File: src/rtl/neurochip_pkg.sv
// Shared constants for neurochip configuration segments: field offsets, widths and the neuron state enum.
package neurochip_pkg;

  localparam int N_IN_DEF    = 4;
  localparam int W_WIDTH_DEF = 4;
  localparam int V_WIDTH_DEF = 8;

  localparam int EN_BIT     = 0;
  localparam int REFR_LSB   = 1;
  localparam int REFR_W     = 3;
  localparam int LEAK_LSB   = 4;
  localparam int LEAK_W     = 4;
  localparam int THRESH_LSB = 8;

  function automatic int cfg_bits(input int n_in, input int w_width, input int v_width);
    return n_in * w_width + v_width + 8;
  endfunction

  localparam int CFG_BITS = cfg_bits(N_IN_DEF, W_WIDTH_DEF, V_WIDTH_DEF);

  // Weights sit above the threshold, w0 in the topmost slot.
  function automatic int W_LSB(input int i, input int n_in, input int w_width, input int v_width);
    return THRESH_LSB + v_width + (n_in - 1 - i) * w_width;
  endfunction

  typedef enum logic [1:0] {
    DISABLED   = 2'd0,
    INTEGRATE  = 2'd1,
    REFRACTORY = 2'd2
  } state_e;

endpackage

File: src/rtl/cfg_shift_segment.sv
// One segment of the serial configuration chain: shifts MSB-ward while config_en is high,
// bs_out is the current MSB so segments can be daisy-chained.
module cfg_shift_segment #(
  parameter int LEN = 32
) (
  input  logic           clk,
  input  logic           reset,
  input  logic           config_en,
  input  logic           bs_in,
  output logic           bs_out,
  output logic [LEN-1:0] cfg
);

  logic [LEN-1:0] cfg_q;
  logic [LEN-1:0] cfg_d;

  always_comb begin
    cfg_d = cfg_q;
    if (config_en) cfg_d = {cfg_q[LEN-2:0], bs_in};
  end

  always_ff @(posedge clk) begin
    if (reset) cfg_q <= '0;
    else       cfg_q <= cfg_d;
  end

  assign cfg    = cfg_q;
  assign bs_out = cfg_q[LEN-1];

endmodule

File: src/rtl/lif_neuron_cell.sv
// Leaky integrate-and-fire neuron: weighted spike sum minus leak, clamped, fires at threshold,
// then sits out a programmable refractory period. Configured through its own chain segment.
module lif_neuron_cell
  import neurochip_pkg::*;
#(
  parameter int N_IN    = N_IN_DEF,
  parameter int W_WIDTH = W_WIDTH_DEF,
  parameter int V_WIDTH = V_WIDTH_DEF
) (
  input  logic               clk,
  input  logic               reset,
  input  logic               config_en,
  input  logic               bs_in,
  output logic               bs_out,
  input  logic [N_IN-1:0]    spike_in,
  output logic               spike_out,
  output logic [V_WIDTH-1:0] membrane
);

  localparam int SEG_BITS = cfg_bits(N_IN, W_WIDTH, V_WIDTH);
  localparam int S_W      = V_WIDTH + W_WIDTH + $clog2(N_IN) + 2;

  logic [SEG_BITS-1:0] cfg;

  cfg_shift_segment #(.LEN(SEG_BITS)) u_cfg_seg (
    .clk       (clk),
    .reset     (reset),
    .config_en (config_en),
    .bs_in     (bs_in),
    .bs_out    (bs_out),
    .cfg       (cfg)
  );

  logic [V_WIDTH-1:0] thresh;
  logic [LEAK_W-1:0]  leak;
  logic [REFR_W-1:0]  refr;
  logic               en;

  assign thresh = cfg[THRESH_LSB +: V_WIDTH];
  assign leak   = cfg[LEAK_LSB +: LEAK_W];
  assign refr   = cfg[REFR_LSB +: REFR_W];
  assign en     = cfg[EN_BIT];

  state_e             state_q, state_d;
  logic [V_WIDTH-1:0] v_q, v_d;
  logic [REFR_W-1:0]  rcnt_q, rcnt_d;
  logic               spike_q, spike_d;

  // Datapath: two's-complement accumulator wide enough that neither end can wrap.
  logic [W_WIDTH-1:0] w_sel;
  logic [S_W-1:0]     acc;
  logic [V_WIDTH-1:0] v_clamp;
  logic               fire;
  logic               hold_off;

  always_comb begin
    w_sel = '0;
    acc   = {{(S_W-V_WIDTH){1'b0}}, v_q};
    for (int i = 0; i < N_IN; i++) begin
      w_sel = cfg[W_LSB(i, N_IN, W_WIDTH, V_WIDTH) +: W_WIDTH];
      if (spike_in[i]) acc = acc + {{(S_W-W_WIDTH){w_sel[W_WIDTH-1]}}, w_sel};
    end
    acc = acc - {{(S_W-LEAK_W){1'b0}}, leak};
  end

  always_comb begin
    v_clamp = acc[V_WIDTH-1:0];
    if (acc[S_W-1])                  v_clamp = '0;
    else if (|acc[S_W-2:V_WIDTH])    v_clamp = '1;
  end

  assign fire     = (thresh != '0) && (v_clamp >= thresh);
  assign hold_off = config_en || !en;

  always_ff @(posedge clk) begin
    if (reset) begin
      state_q <= DISABLED;
      v_q     <= '0;
      rcnt_q  <= '0;
      spike_q <= 1'b0;
    end else begin
      state_q <= state_d;
      v_q     <= v_d;
      rcnt_q  <= rcnt_d;
      spike_q <= spike_d;
    end
  end

  always_comb begin
    state_d = state_q;
    if (hold_off) begin
      state_d = DISABLED;
    end else begin
      case (state_q)
        DISABLED, INTEGRATE: state_d = (fire && refr != '0) ? REFRACTORY : INTEGRATE;
        REFRACTORY:          if (rcnt_q <= REFR_W'(1)) state_d = INTEGRATE;
        default:             state_d = DISABLED;
      endcase
    end
  end

  // DISABLED integrates too once enabled, so a new configuration acts on its first free edge.
  always_comb begin
    v_d     = '0;
    spike_d = 1'b0;
    rcnt_d  = '0;
    if (!hold_off) begin
      case (state_q)
        DISABLED, INTEGRATE: begin
          if (fire) begin
            spike_d = 1'b1;
            rcnt_d  = refr;
          end else begin
            v_d = v_clamp;
          end
        end
        REFRACTORY: if (rcnt_q != '0) rcnt_d = rcnt_q - 1'b1;
        default: ;
      endcase
    end
  end

  assign spike_out = spike_q;
  assign membrane  = v_q;

endmodule
File: config.mk
export PLATFORM = ihp-sg13g2
export DESIGN_NAME = lif_neuron_cell
export DESIGN_NICKNAME = d
export VERILOG_FILES = /design/src/rtl/neurochip_pkg.sv /design/src/rtl/cfg_shift_segment.sv /design/src/rtl/lif_neuron_cell.sv
export SDC_FILE = /design/constraint.sdc
export NUM_CORES = 1
export LEC_CHECK = 0
export CAP_MARGIN = 40
export CORE_ASPECT_RATIO = 2
export CORE_MARGIN = 24
export CORE_UTILIZATION = 59
export CTS_CLUSTER_DIAMETER = 150
export CTS_CLUSTER_SIZE = 4
export DETAILED_ROUTE_END_ITERATION = 8
export DONT_BUFFER_PORTS = 1
export PLACE_DENSITY = 0.82
export SYNTH_ARGS = -nofsm -noshare
export SYNTH_HDL_FRONTEND = slang
export SYNTH_SLANG_ARGS = --single-unit
File: constraint.sdc
create_clock -name clk -period 3.9 [get_ports clk]
set_input_delay 0.78 -clock clk [delete_from_list [all_inputs] [get_ports clk]]
set_output_delay 0.78 -clock clk [all_outputs]
set_load 0.01 [all_outputs]
### Word-level counts from Yosys, hierarchy flattened

Cells that the tools add are included.
W data, S select, Z words.

* $add $sub $neg: 6
* order comparisons: 2
* eq/ne operators: 3
* multiplexer cells: 13
* bitwise gates (word level): 1
* reduce and logical (&&, ||, !) cells: 13

Operator list (count)
* $mux W16: 4
* $add A16 B16 Y16: 3
* $mux W8: 2
* $sub A16 B4 Y16: 1
* $add A9 B4 Y10: 1
* $ge A8 B8 Y1: 1
* $reduce_bool A8 Y1: 1
* $reduce_or A7 Y1: 1
* $mux W3: 2
* $pmux W3 S2: 1
* $reduce_bool A3 Y1: 2
* $mux W2: 2
* $pmux W2 S2: 1
* $reduce_or A2 Y1: 2
* $reduce_or A4 Y1: 1
* $le A3 B1 Y1 const B: 1
* $reduce_or A3 Y1: 1
* $sub A3 B1 Y3 const B: 1
* $eq A2 B1 Y1 const B: 1
* $eq A2 B2 Y1 const B: 1
* $logic_and A1 B1 Y1: 2
* $logic_not A2 Y1: 1
* $ne A2 B2 Y1 const B: 1
* $logic_not A1 Y1: 1
* 3 further kinds: 3

* flip-flop bits (word level): 46

### Longest topological paths before layout

Gate-level depths: netlist of run 1.

* depth after elaboration: 17
* depth in mapped cells: 26

### Modules after synthesis

A second synthesis of run 1 with hierarchy kept.

* cell total of the unflattened synthesis: 710
* area, all modules: 9447.1 µm²

By module, submodules not included
* lif_neuron_cell: instances 1, cells each 569, area each 6605.7 µm²
* cfg_shift_segment: instances 1, cells each 141, area each 2841.4 µm²

### Worst setup path after synthesis of run 1

No wires, ideal clock.

* path kind: input -> register
* start: input port spike_in[0]
* end: register v_q[0], in the netlist membrane[0]
* setup time: 0.136 ns
* arrival: 3.868 ns
* slack: -0.104 ns
* cell stages on the path: 22
* path through: and2_1 -> mux2_1 -> buf_4 -> a22oi_1 -> nand4_1 -> a21oi_2 -> mux2_1 -> a221oi_1 -> buf_2 -> nand4_1 -> a221oi_1 -> o21ai_1 -> buf_2 -> or3_1 -> buf_4 -> a21o_1 -> and2_2 -> a221oi_1 -> a21oi_2 -> nor4_2 -> a21oi_2 -> nor4_2

* word-level cells in the longest chain between the ends: 14

RTL lines
* start: declaration: line lif_neuron_cell.sv:15 `input logic [N_IN-1:0] spike_in,`
* $mux W16 *: line lif_neuron_cell.sv:61 `if (spike_in[i]) acc = acc + {{(S_W-W_WIDTH){w_sel[W_WIDTH-1]}}, w_sel};`
* $add A16 B16 Y16: line lif_neuron_cell.sv:61
* $mux W16 *: line lif_neuron_cell.sv:61
* $add A16 B16 Y16: line lif_neuron_cell.sv:61
* $mux W16 *: line lif_neuron_cell.sv:61
* $add A16 B16 Y16: line lif_neuron_cell.sv:61
* $mux W16 *: line lif_neuron_cell.sv:61
* $sub A16 B4 Y16 *: line lif_neuron_cell.sv:63 `acc = acc - {{(S_W-LEAK_W){1'b0}}, leak};`
* $reduce_or A7 Y1: line lif_neuron_cell.sv:69 `else if (|acc[S_W-2:V_WIDTH]) v_clamp = '1;`
* $mux W8: line lif_neuron_cell.sv:69
* $mux W8 *: line lif_neuron_cell.sv:68 `if (acc[S_W-1]) v_clamp = '0;`
* $ge A8 B8 Y1: line lif_neuron_cell.sv:72 `assign fire = (thresh != '0) && (v_clamp >= thresh);`
* $logic_and A1 B1 Y1: line lif_neuron_cell.sv:72
* $reduce_or A4 Y1 (no source line)
* end signal: assignment: line lif_neuron_cell.sv:83 `v_q <= v_d;`
* end: declaration: line lif_neuron_cell.sv:45 `logic [V_WIDTH-1:0] v_q, v_d;`

Mark *: on every way between the ends. The rest lies on a longest branch, timed or not.
A chain may end at the register's enable or synchronous reset.

### Worst setup path after layout of run 1

* start: input port spike_in[0]
* end: register v_q[1], in the netlist membrane[1]

The elaborated chain is that of the path after synthesis.

==> run summary, run 1 <==
The die span in y is 222 µm. The start-to-end type of the worst setup path is in2reg. The number of antenna diodes is 0. During placement, the flow inserted port buffers numbering 0.

The Metal3 layer wire length in the routed design is 5670 µm. The part of the total power dissipated in sequential elements is 0.670. The root buffer cell chosen for the clock tree is buf_8.

The total congestion overflow came out at 0. The slack of the worst reg-to-reg path came out at 180 ps. The combined area of all synthesized cells came out at 8930 µm².

The global routing's busiest layer is Metal2. The share of total power dissipated in combinational logic is 0.022. Detailed routing inserted a total of 5472 vias. The count of nets after finishing came out at 837.

Setup violations remaining at the end of the flow were counted as 4. The tightest min-delay check is of the reg2reg type. Summed over all layers, the routed wires come to 19000 µm. The maximum root-to-sink buffer count came out at 2. The layout-stage area growth over the synthesis result came out at 13.4%. The total number of clock tree sinks came out at 46.

The clock network fraction of total power is 0.308. The count of fill cells added during filler insertion came out at 786. The core area came out at 14800 µm².

Leaving out fill and tap cells, the most frequent cell in the layout is buf_1. The worst setup margin is -22.1 ps. Of all nets on the critical path, the largest fanout is 11.

The number of global-route vias before repair is 4778. The remaining routing DRC violations is 0. Clock-pin slew was measured on the worst setup and hold paths at 30 ps. The H-tree was split into 3 levels. The most used flip-flop cell after synthesis is dfrbpq_1.

In this run the most critical hold path is launched from u_cfg_seg.cfg[0]. The synthesized area per cell is 13.0 µm². The sequential-to-total area share from yosys stat is 0.252. The first global-routing pass estimated 30000 µm of wire.

The worst-case clock skew came out at 3.46 ps. The Metal3 usage in global routing came out at 0.0934. The clock period minus worst slack is 3920 ps.

The global placer's final weighted congestion is 0.452. In the final routing, the length of wire on Metal2 measures 10700 µm. Setup repair after global routing could not meet its margin everywhere. The internal power summed over all cells is 820 µW. For the worst setup path, the data required time is 3940 ps.

The checks that failed: setup timing. The clock latency on the worst-skew pair is 180 ps. The worst endpoint data arrival time is 3960 ps.

The type of destination of the critical path is a register. The worst register-to-register path begins at membrane[0]. The final-report max-slew violation count came to 0. The overall die width came out at 135 µm.

The flow ran to the end, but the final reports show violations. The share of total power consumed by net switching came out at 0.142. The number of max-cap violations came out at 0. In the layout the commonest cells are buf_1 (111), nand2_1 (89), a21oi_1 (59), dfrbpq_1 (46), tiehi (46). The relative slew slack is 0.864. The initial antenna violation count came to 0. After synthesis, the cell types taking the most area are dfrbpq_1 (25%), nand2_1 (7.4%), a21oi_1 (6.3%), xnor2_1 (5.2%), mux2_1 (4.5%). The final HPWL from detailed placement is 14800 µm. The routed wire length per instance is 22.9 µm.

The worst reg2reg path endpoint is state_q[1]. The number of cells on the worst hold path is 2. The post-detailed-route count of antenna-violating nets is 0. The first detailed-routing pass ran for 5 iterations.

The number of max-fanout violations in the final report came out at 0. Of the cells placed in the final design, the portion with a size suffix greater than 1 is 0.0977. Hold repair after CTS inserted 0 buffers. For this run, global-route usage on Metal4 was measured as 0.0106.

For this design the ratio of total power to cell area is 94.4 nW/µm². For this run, global-route usage on Metal2 was measured as 0.267. The full die area is 30000 µm². The number of endpoints with negative hold slack in the final report came out at 0. The yosys synthesis warning count came out at 1. Entering global routing, the biggest net connects 65 pins.

IR analysis of the VDD net gives a maximum drop of 1540 µV. The initial core utilization came out at 0.604. The summed area of non-filler cells in the final layout came out at 10100 µm². The number of cell rows is 45. The fmax came out at 255 MHz. Summing all placed instances gives a cell area of 9590 µm². For hold timing, the worst endpoint is u_cfg_seg.cfg[1].

The net switching power came out at 136 µW. For this block, the initial DRC count from the detailed router was 412. The number of buffers created by CTS is 9. The well-tap cell count is 0. Counting flops and latches in the post-synthesis netlist gives 46. After technology mapping, the gate count stands at 689. The depth of the worst register-to-register path came out at 21. The top-level I/O count came out at 18.

The all-layer global routing usage is 0.0875. The leakage power total is 332 nW. The final critical-path share of the clock period came out at 1.01. The number of library cell types mapped by synthesis came out at 42.

The cell type contributing the most total cell area after synthesis is dfrbpq_1. The post-detailed-route via-to-cell ratio came out at 6.60. The slew at the pin with the worst max-slew slack is 342 ps. The critical path startpoint category is an input pin.

The clock tree from TritonCTS is done. Measured on the finished design, the core utilization comes to 0.686. The Metal4 wire length is 2610 µm. The share of the synthesized area in the top cell type is 0.252.
==> Yosys cell counts (2+ instances only) <==
| cell type | number |
|---|---|
| a21o_1 | 14 |
| buf_8 | 6 |
| nor2_1 | 41 |
| nand2_2 | 3 |
| a22oi_1 | 13 |
| inv_1 | 14 |
| xnor2_1 | 32 |
| nor4_2 | 10 |
| buf_1 | 31 |
| or2_1 | 11 |
| and2_1 | 25 |
| buf_2 | 9 |
| buf_4 | 7 |
| or3_2 | 2 |
| mux2_1 | 22 |
| nand4_1 | 18 |
| and3_1 | 10 |
| nand2_1 | 91 |
| nor2_2 | 2 |
| nand2b_1 | 43 |
| and4_1 | 7 |
| nor4_1 | 10 |
| o21ai_1 | 36 |
| a21oi_2 | 3 |
| a221oi_1 | 17 |
| dfrbpq_1 | 46 |
| nand3b_1 | 10 |
| xor2_1 | 13 |
| or4_1 | 8 |
| a21oi_1 | 62 |
| nand3_1 | 28 |
| nor2b_1 | 10 |
| or2_2 | 2 |
| or3_1 | 9 |
| nor3_1 | 16 |
| or4_2 | 2 |
==> registers in the layout, indices dropped and copies added, names as in the netlist <==
| signal | flops |
|---|---|
| membrane | 8 |
| rcnt_q | 3 |
| spike_out | 1 |
| state_q | 2 |
| u_cfg_seg.cfg | 32 |
==> per-layer routing <==
metal | vias to the layer above | share of wire
Metal1 | 2710 | -
Metal2 | 2373 | 0.56
Metal3 | 387 | 0.30
Metal4 | 2 | 0.14
Metal5 | - | 0.0013
==> cells by family after synthesis <==
kind of cell    Yosys count  synth area share
other cells               1          0.000813
mux                      23            0.0490
flops                    46             0.252
xor+xnor                 45            0.0731
buf+inv                  68            0.0709
compound gates          146             0.169
simple gates            360             0.385
==> power by group through the flow <==
stage,clock network [mW],registers [mW],logic (mW)
floorplan,0,0.646,0.0304
global placement,0,0.647,0.0196
detailed placement,0,0.647,0.0200
CTS,0.305,0.641,0.0200
global route,0.321,0.640,0.0235
finish,0.295,0.641,0.0212
==> worst max-delay path by stage <==
stage | end | slack (ps) | cells past startpoint | startpoint
floorplan | membrane[1] | -50 | 23 | spike_in[0]
detailed placement | state_q[1] | -240 | 21 | spike_in[0]
CTS | state_q[1] | 8 | 23 | spike_in[0]
global placement | state_q[1] | -110 | 22 | spike_in[0]
global route | membrane[1] | -220 | 23 | spike_in[0]
finish | membrane[1] | -20 | 23 | spike_in[0]
==> through the flow <==
step | total power, mW | hold WS [ps] | instances | setup slack (ps) | setup TNS [ps]
5_1_grt | 0.984 | 320 | 829 | -220 | -2520
3_5_place_dp | 0.667 | 294 | 794 | -245 | -3050
2_1_floorplan | 0.677 | 271 | 734 | -46.5 | -231
4_1_cts | 0.965 | 303 | 810 | 7.81 | 0
3_3_place_gp | 0.666 | 280 | 794 | -105 | -1170
6_report | 0.957 | 302 | 829 | -22.1 | -34.9
==> critical path: stages <==
cell	delay, ps
and2_1	90
mux2_2	220
a22oi_1	120
buf_1	100
and4_1	210
o21ai_1	150
nand2_1	120
a221oi_1	110
buf_4	120
or4_2	250
a221oi_1	160
o21ai_1	150
or3_1	200
buf_2	100
a22oi_1	200
buf_1	120
or2_1	80
nor2_1	30
and2_1	90
nor4_2	210
a21oi_2	120
buf_8	100
nor4_2	120
==> layout make-up <==
type	count	area [µm²]	share of cell area
multi-input cells	574	6140	0.606
tie cells	46	334	0.0329
flip-flops and latches	46	2250	0.222
inverters	15	83.5	0.00824
repair buffers	137	1100	0.109
clock inverters	2	10.9	0.00107
clock buffers	9	212	0.0209
==> what timing repair did <==
action | in CTS | in global routing
setup buffers | 5 | 19
endpoints found under the setup margin | 14 | 14
gates resized for setup | 3 | 23
pin swaps | 3 | 43
cloned | 0 | 0
Power figures use the tool's default switching activity.
==> run 2: changes to the inputs <==
PLACE_DENSITY = unset   (was 0.82)
PLACE_DENSITY_LB_ADDON = 0.1   (was unset)
==> run summary, run 2 (synthesis gave the netlist of run 1 again) <==
The well-tap cell count came out at 0. The number of endpoints with negative hold slack in the final report came out at 0. The portion of total power attributed to combinational logic is 0.022.

The path type of the worst min-delay path is reg2reg. The core area came out at 14800 µm². The clock passes through at most 2 buffers. The critical path is of the in2reg type.

The checks that failed: setup timing. Subtracting the final worst setup slack from the clock period gives 3920 ps. The pre-antenna-repair detailed-routing pass consisted of 5 iterations. The count of fill cells added during filler insertion is 802. The initial antenna violation count is 0. From bottom edge to top edge, the die measures 222 µm.

The slack of the worst reg-to-reg path came out at 90 ps. The all-layer global routing usage came out at 0.0896. The final-report max-slew violation count came out at 0. For this run, the share of the core covered by cells in the final layout is 0.688. The internal power of the cells totals 820 µW. The remaining routing DRC violations came out at 0. The global-route wire length before repair is 30700 µm. The type of destination of the critical path is a register. The routed wire length per instance came out at 23.1 µm. In this run the power spent charging and discharging nets is 145 µW. Clock tree synthesis inserted a total of 9 buffers.

At the end of the flow, the number of nets in the layout was 847. The count of buffers from port buffering is 0. The number of antenna diodes in the final layout is 0.

The slew at the pin with the worst max-slew slack is 364 ps. The number of max-fanout violations in the final report is 0. The layout-stage area growth over the synthesis result came out at 13.8%. The global placer's final weighted congestion came out at 0.473. Of the total power, the clock network draws 0.314. The number of cell rows is 45.

The maximum fanout along the worst path came out at 11. The relative slew slack came out at 0.855. The placed instances occupy a cell area of 9690 µm². The final critical-path share of the clock period is 1.00.

For this configuration, the core starts out at a cell density of 0.604. The number of global-route vias before repair is 4823. The die is 135 µm wide. The total number of clock tree sinks is 46. The buffer cell driving the clock tree root is buf_8. The worst-case clock skew is 6.51 ps. The fraction of layout cells with a size suffix above 1 came out at 0.0989.

The data required time at the worst endpoint came out at 3940 ps. Entering global routing, the biggest net connects 65 pins. The worst setup margin came out at -18.9 ps. The full die area is 30000 µm².

The total number of H-tree levels came out at 3. Leaving out fill and tap cells, the most frequent cells in the layout are buf_1 (117), nand2_1 (89), a21oi_1 (58), dfrbpq_1 (46), tiehi (46). The clock tree from TritonCTS is done.

The leading cell type in the layout, fill and taps excluded is buf_1. The part of the total power dissipated in sequential elements is 0.663. The post-layout total power is 966 µW. The run finished, with violations left. Along the worst hold path, the cell count comes to 2. The final HPWL from detailed placement is 15200 µm.

The share of total power consumed by net switching is 0.150. The post-detailed-route count of antenna-violating nets came out at 0. The power density over the cells is 95.0 nW/µm².

For this block, the initial DRC count from the detailed router was 533. The leakage power total came out at 322 nW. The number of failing setup endpoints in the final timing report came out at 4.

The clock latency on the worst-skew pair is 180 ps. The number of flip-flops under the largest register name is 32. Setup repair after global routing could not meet its margin everywhere. Measured in cells, the most critical reg-to-reg path has a length of 24. The worst endpoint data arrival time is 3960 ps. The placement-stage worst setup slack is -227 ps. 18 I/O pins were placed. The summed area of non-filler cells in the final layout came out at 10200 µm². STA classifies the critical path startpoint as an input pin. The fmax is 255 MHz. The clock edge transition at the registers on the reported setup and hold paths came out at 30 ps.

The via count of the routed design came out at 5517. Across the VDD grid, the largest voltage drop is 1850 µV. The total congestion overflow is 0. The total routed wirelength is 19400 µm. The post-detailed-route via-to-cell ratio came out at 6.58. The number of max-cap violations is 0.
==> run 2: changes by cell type in the layout (fill, tap and decap cells not counted), sizes merged <==
cell / before / now
buf: 146 / 156
==> run 2: layout make-up <==
class / instances / area (µm²) / share of cell area
repair buffers: 147 / 1150 / 0.113
tie cells: 46 / 334 / 0.0328
flip-flops and latches: 46 / 2250 / 0.222
clock inverters: 2 / 10.9 / 0.00107
inverters: 15 / 83.5 / 0.00821
clock buffers: 9 / 212 / 0.0209
multi-input cells: 574 / 6120 / 0.602
==> run 2: per-stage QoR <==
stage	TNS, ps	hold WS (ps)	std cells
6_report	-31.3	294	839
5_1_grt	-2920	325	839
4_1_cts	-12.7	298	822
3_5_place_dp	-2160	286	808
3_3_place_gp	-930	281	808
2_1_floorplan	-231	271	734
==> run 2: power by group through the flow <==
stage	clock network (mW)	logic, mW	registers (mW)
finish	0.303	0.0217	0.641
global route	0.324	0.0243	0.640
CTS	0.310	0.0206	0.641
detailed placement	0	0.0205	0.647
global placement	0	0.0202	0.647
floorplan	0	0.0304	0.646
==> run 2: per-layer routing <==
metal / track usage / vias to the layer above / wire length [µm]
Metal2: 0.280 / 2452 / 11300
Metal5: 0 / - / 4
Metal4: 0.00598 / 2 / 2110
Metal3: 0.0949 / 339 / 5970
Metal1: - / 2724 / -
==> run 2: path summary, 6_finish.rpt <==
path                    startpoint                to
setup / recovery       spike_in[0]       membrane[1]
hold reg to reg   u_cfg_seg.cfg[0]  u_cfg_seg.cfg[1]
setup reg to reg       membrane[0]        state_q[1]
hold / removal    u_cfg_seg.cfg[0]  u_cfg_seg.cfg[1]
==> run 2: worst max-delay path: stages <==
cell and delay, ps:
and2_1 90, mux2_2 200, buf_1 70, a22oi_1 130
buf_1 100, and4_1 170, a21oi_1 150, nor4_2 210
nor4_2 120, buf_1 90, or4_2 210, a221oi_1 170
o21ai_1 150, or3_1 200, buf_2 90, a22oi_1 110
buf_2 120, or2_1 80, nor2_1 40, and2_1 100
nor4_2 240, a21oi_2 120, buf_8 110, nor4_2 110
==> run 2: timing repair <==
action | 4_1_cts | 5_1_grt
pin swaps | 6 | 30
setup buffers | 3 | 17
hold buffers | 0 | 0
resized for setup | 6 | 17
setup endpoints to repair | 5 | 14
